**config.mk**
```make
export PLATFORM = ihp-sg13g2
export DESIGN_NAME = gate_sweep_ctrl
export DESIGN_NICKNAME = d
export VERILOG_FILES = /design/src/rtl/gate_sweep_pkg.sv /design/src/rtl/gate_sweep_ctrl_dwell_timer.sv /design/src/rtl/gate_sweep_ctrl.sv
export SDC_FILE = /design/constraint.sdc
export NUM_CORES = 1
export LEC_CHECK = 0
export BUFFER_PORTS_ARGS = -buffer_cell sg13g2_buf_4
export CORE_MARGIN = 22
export CORE_UTILIZATION = 35
export CTS_CLUSTER_DIAMETER = 40
export DETAILED_ROUTE_END_ITERATION = 8
export GPL_TIMING_DRIVEN = 0
export SYNTH_ARGS = -nofsm -noshare
export SYNTH_HDL_FRONTEND = slang
export SYNTH_HIERARCHICAL = 1
export SYNTH_SLANG_ARGS = --single-unit
```
**constraint.sdc**
```tcl
create_clock -name clk -period 2.9 [get_ports clk]
set_input_delay 0.29 -clock clk [delete_from_list [all_inputs] [get_ports clk]]
set_output_delay 0.29 -clock clk [all_outputs]
set_load 0.005 [all_outputs]
```
**src/rtl/gate_sweep_pkg.sv**
```systemverilog
// gate_sweep_pkg: shared state encoding, vector table and truth-table model for the gate sweep.
package gate_sweep_pkg;
  typedef enum logic [1:0] {IDLE, DRIVE, DONE} state_t;
  localparam int NUM_VEC = 4;
  // Bit k holds the operand value for vector k: 00, 10, 01, 11 as (A,B).
  localparam logic [NUM_VEC-1:0] VEC_A = 4'b1010;
  localparam logic [NUM_VEC-1:0] VEC_B = 4'b1100;
  function automatic logic [2:0] expect_out(input logic [1:0] ab);
    return {ab[1] & ab[0], ab[1] | ab[0], ~ab[1]};
  endfunction
endpackage

```
**src/rtl/gate_sweep_ctrl_dwell_timer.sv**
```systemverilog
// dwell_timer: per-vector hold counter with terminal count at DWELL-1.
module dwell_timer #(
  parameter int CW    = 8,
  parameter int DWELL = 4
) (
  input  logic clk,
  input  logic rst,
  input  logic i_clr,
  input  logic i_en,
  output logic o_tc
);
  logic [CW-1:0] r_cnt;
  always_ff @(posedge clk or posedge rst)
    if (rst) r_cnt <= '0;
    else if (i_clr) r_cnt <= '0;
    else if (i_en) r_cnt <= r_cnt + 1'b1;
  assign o_tc = r_cnt == CW'(DWELL - 1);
endmodule

```
**src/rtl/gate_sweep_ctrl.sv**
```systemverilog
// gate_sweep_ctrl: drives a gate unit through all four input vectors and checks its outputs.
module gate_sweep_ctrl
  import gate_sweep_pkg::*;
#(
  parameter int DWELL = 4,
  parameter int CW    = 8
) (
  input  logic       clk,
  input  logic       rst,
  input  logic       iStart,
  input  logic       iAbort,
  output logic       oA,
  output logic       oB,
  input  logic       iAnd,
  input  logic       iOr,
  input  logic       iNot,
  output logic       oBusy,
  output logic [1:0] oVecIdx,
  output logic       oDone,
  output logic       oPass,
  output logic [3:0] oErrMap
);
  state_t r_state, w_next;
  logic r_launch, r_a, r_b, r_busy, r_done, r_pass;
  logic [1:0] r_idx;
  logic [3:0] r_err;
  logic w_tc, w_drive, w_accept, w_bad, w_clr;
  logic [1:0] w_nidx;
  logic [3:0] w_err;
  assign w_drive  = r_state == DRIVE;
  assign w_accept = r_state == IDLE && !r_launch && iStart;
  assign w_clr    = !w_drive || w_tc || iAbort;
  assign w_bad    = {iAnd, iOr, iNot} != expect_out({r_a, r_b});
  assign w_err    = r_err | (4'(w_bad) << r_idx);
  assign w_nidx   = r_idx + 2'd1;
  dwell_timer #(.CW(CW), .DWELL(DWELL)) u_timer (
    .clk  (clk),
    .rst  (rst),
    .i_clr(w_clr),
    .i_en (w_drive),
    .o_tc (w_tc)
  );
  always_comb begin
    w_next = r_state;
    w_next = (r_state == IDLE)  ? (r_launch ? DRIVE : IDLE) :
             (r_state == DRIVE) ? (iAbort ? IDLE : (w_tc && r_idx == 2'd3) ? DONE : DRIVE) :
                                  IDLE;
  end
  always_ff @(posedge clk or posedge rst)
    if (rst) r_state <= IDLE;
    else r_state <= w_next;
  // A start is latched for one cycle so the first vector appears one edge after sampling.
  always_ff @(posedge clk or posedge rst)
    if (rst) begin
      r_launch <= 1'b0;
      r_a      <= 1'b0;
      r_b      <= 1'b0;
      r_busy   <= 1'b0;
      r_done   <= 1'b0;
      r_pass   <= 1'b0;
      r_idx    <= 2'd0;
      r_err    <= 4'd0;
    end else begin
      r_launch <= w_accept;
      r_done   <= 1'b0;
      if (w_accept) begin
        r_err  <= 4'd0;
        r_pass <= 1'b0;
      end
      if (r_state == IDLE && r_launch) begin
        r_busy <= 1'b1;
        r_idx  <= 2'd0;
        r_a    <= VEC_A[0];
        r_b    <= VEC_B[0];
      end
      if (w_drive && iAbort) begin
        r_busy <= 1'b0;
        r_idx  <= 2'd0;
        r_a    <= 1'b0;
        r_b    <= 1'b0;
        r_pass <= 1'b0;
      end else if (w_drive && w_tc) begin
        r_err <= w_err;
        if (r_idx == 2'd3) begin
          r_busy <= 1'b0;
          r_idx  <= 2'd0;
          r_a    <= 1'b0;
          r_b    <= 1'b0;
          r_done <= 1'b1;
          r_pass <= w_err == 4'd0;
        end else begin
          r_idx <= w_nidx;
          r_a   <= VEC_A[w_nidx];
          r_b   <= VEC_B[w_nidx];
        end
      end
    end
  assign oA      = r_a;
  assign oB      = r_b;
  assign oBusy   = r_busy;
  assign oVecIdx = r_idx;
  assign oDone   = r_done;
  assign oPass   = r_pass;
  assign oErrMap = r_err;
endmodule

```
==> impl_results.md <==
* Worst skew pair latency at about 190 ps
* Share of layout cells above drive strength 1 at 0.188
* Setup TNS at 0 ps
* Syn Std Cell Area at 1780 µm²
* Hold Path End: r_state[1]$_DFF_PP0_
* Final wirelength at 3140 µm
* Critical-path cell list: or4_1, nor4_1, buf_1, nand3_1, nor3_2, nand4_1, o21ai_1
* Initial antenna violation count at 0
* Setup Viol. Count Final at 0
* Sink Count at 19
* GR Overflow Total at 0
* Synthesis Warnings at 4
* Post-Syn Nets at approximately 120
* Cell area after layout at roughly 2100 µm²
* Maximum VDD drop at around 2800 µV
* Internal power at between 400 and 500 µW
* Worst rel slew slack at 0.902
* Clk root buf: buf_4
* Placed cells at ~130
* Reg2reg setup slack at 1520 ps
* Max-fanout violation count at 0
* Vias in the first global route at approximately 810
* Global-route wire length before repair at 4980 µm
* Crit-path max FO at 8
* Critical path startpoint category: flip-flop
* Critical-path top delay cell: dfrbpq_1
* Net Sw Power at around 120 µW
* Synth unique cells at 24
* Sequential Power Share at 0.647
* Synth Instances at 110
* Tightest Pin Transition at between 200 and 250 ps
* Final Skew at 1.72 ps
* GR Util Metal3 at 0.0535
* GRT Overall Usage at 0.0350
* GRT busiest layer: Metal2
* Post_cts resized at 0
* CTS tree: built
* WP data required at approximately 3000 ps
* Synth top area share at 0.524
* I/O Buffers at 17
* Largest stage delay, worst path at about 220 ps
* DRT iter0 DRCs at 66
* Die footprint at around 13000 µm²
* Critical R2R Capture: oPass$_DFF_PP0_
* Endpoints failing hold at 0
* Mean Syn Cell Area at 16.2 µm²
* # rows at 18
* Chip Width at ~120 µm
* Kind of critical path: reg -> reg
* Post-route ant nets at 0
* Total number of vias at slightly above 800
* Hold crit path type: in -> reg
* Final RePlAce weighted congestion at 0.507
* Most common cell after layout, fill and taps aside: buf_4
* Metal4 GRT Util at 0
* ANT cells at 0
* CP Capture Type: flip-flop
* Clock-pin transition on the worst setup and hold timing paths at roughly 40 ps
* Core Box Area at around 4800 µm²
* Largest net degree at the start of global routing at 9
* PwrDens at between 200 and 300 nW/µm²
* Max Fclk at roughly 720 MHz
* # Max-Cap Violations at 0
* DP Area at 2060 µm²
* Synth area leaders: dfrbpq_1 52%, o21ai_1 6.6%, a21oi_1 4.1%, nor2_1 4.1%, nand3_1 3.6%
* RSZ-0062 raised after global routing: no
* Nets@finish at about 150
* Final critical-path required period at roughly 1400 ps
* Detail Placement HPWL at between 2000 and 3000 µm
* Outcome: completed
* CTS Buf Count at 5
* Sequential share of the synthesized area at 0.524
* Switch share at 0.196
* DR pass1 iterations at 4
* Worst Hold Launch: iAbort
* Commonest non-fill, non-tap cells in the layout: 23 x buf_4, 19 x dfrbpq_1, 13 x o21ai_1
* Yosys top cell by area: dfrbpq_1
* IO Pins at 18
* Static leakage at 0.176 µW
* DRC viols at 0
* Layout Cells excl Fill at ~140
* Slew Viols, Final at 0
* Combinational share of power at 0.155
* Num tapcells at 0
* Worst r2r src: u_timer/r_cnt[4]$_DFFE_PP0P_
* Hold depth at 2
* Worst R2R Path Depth at 7
* Avg WL per Cell at 22.7 µm
* Metal2 Resource Use GR at 0.0915
* Clock power share at 0.198
* Worst-case clock buffer depth at 2
* Tcrit/Tclk final at 0.476
* Area grow syn2layout at 20.3%
* Die height at 115 µm
* Seq cells post-synth at 19
* Post-CTS Setup Bufs at 0
* Starting Density at 0.368
* Vias per cell at 5.87
* Htree depth at 2
* Top_reg_cell synth: dfrbpq_1
* Critical Path AT at about 1400 ps
* Hold buffer count at CTS at 0
Yosys cell counts, types with 3 or more instances:
cell type  count
a21oi_1        8
a22oi_1        3
dfrbpq_1      19
inv_1          9
nand2_1        8
nand2b_1       5
nand3_1        7
nand4_1        3
nor2_1        10
nor2b_1        3
o21ai_1       13
or3_1          4
metal layers:
metal	vias to the layer above	wire [µm]
Metal5	-	0
Metal3	4	1360
Metal2	356	1740
Metal1	450	-
Metal4	0	36
cells by family after synthesis:
kind of cell / Yosys count / share of synthesized area
xor gates and xnor gates: 4 / 0.0327
and+or+nand+nor: 51 / 0.275
AOI/OAI and AO/OA: 24 / 0.125
buffers and inverters: 12 / 0.0439
DFF: 19 / 0.524
cell type report:
type,instances,area (µm²)
Clock inverter,1,5.44
Timing Repair Buffer,22,283
Clock buffer,5,72.6
Buffer,3,29.0
Multi-Input combinational cell,79,769
Sequential cell,19,931
Inverter,9,49.0
Fill cell,308,2690
state kept, by name, indices dropped and copies added, names as in the netlist:
signal	count
u_timer/r_cnt	8
oErrMap	4
r_state	2
oB	1
oBusy	1
oPass	1
oVecIdx	1
r_launch	1
metrics by stage:
stage	power (µW)	hold slack, ps	util	setup slack, ps
6_report	608	267	0.443	1520
5_1_grt	635	253	0.443	1350
4_1_cts	615	260	0.443	1490
3_5_place_dp	494	294	0.426	1500
3_3_place_gp	489	283	0.419	1360
2_1_floorplan	455	274	-	1550
worst max-delay path, delay by kind of cell, from the launching register on:
kind	cells	cell delay, ps
simple gates	5	730
flops	1	220
buf+inv	1	200
compound gates	1	100
power groups by stage:
stage          sequential, µW  clock (µW)  combinational [µW]
2_1_floorplan             398           0                57.0
3_3_place_gp              400           0                89.0
3_5_place_dp              398           0                95.7
4_1_cts                   394         125                96.1
5_1_grt                   394         135                 106
6_report                  394         120                94.4
worst max path at each step:
stage	start	end	slack, ps
final	u_timer/r_cnt[4]$_DFFE_PP0P_	oPass$_DFF_PP0_	1520
after global routing	u_timer/r_cnt[4]$_DFFE_PP0P_	oPass$_DFF_PP0_	1350
after CTS	u_timer/r_cnt[3]$_DFFE_PP0P_	oPass$_DFF_PP0_	1490
after detailed placement	u_timer/r_cnt[3]$_DFFE_PP0P_	oPass$_DFF_PP0_	1500
after global placement	u_timer/r_cnt[3]$_DFFE_PP0P_	oPass$_DFF_PP0_	1360
after floorplan	u_timer/r_cnt[3]$_DFFE_PP0P_	oPass$_DFF_PP0_	1550
Power figures use the tool's default switching activity.
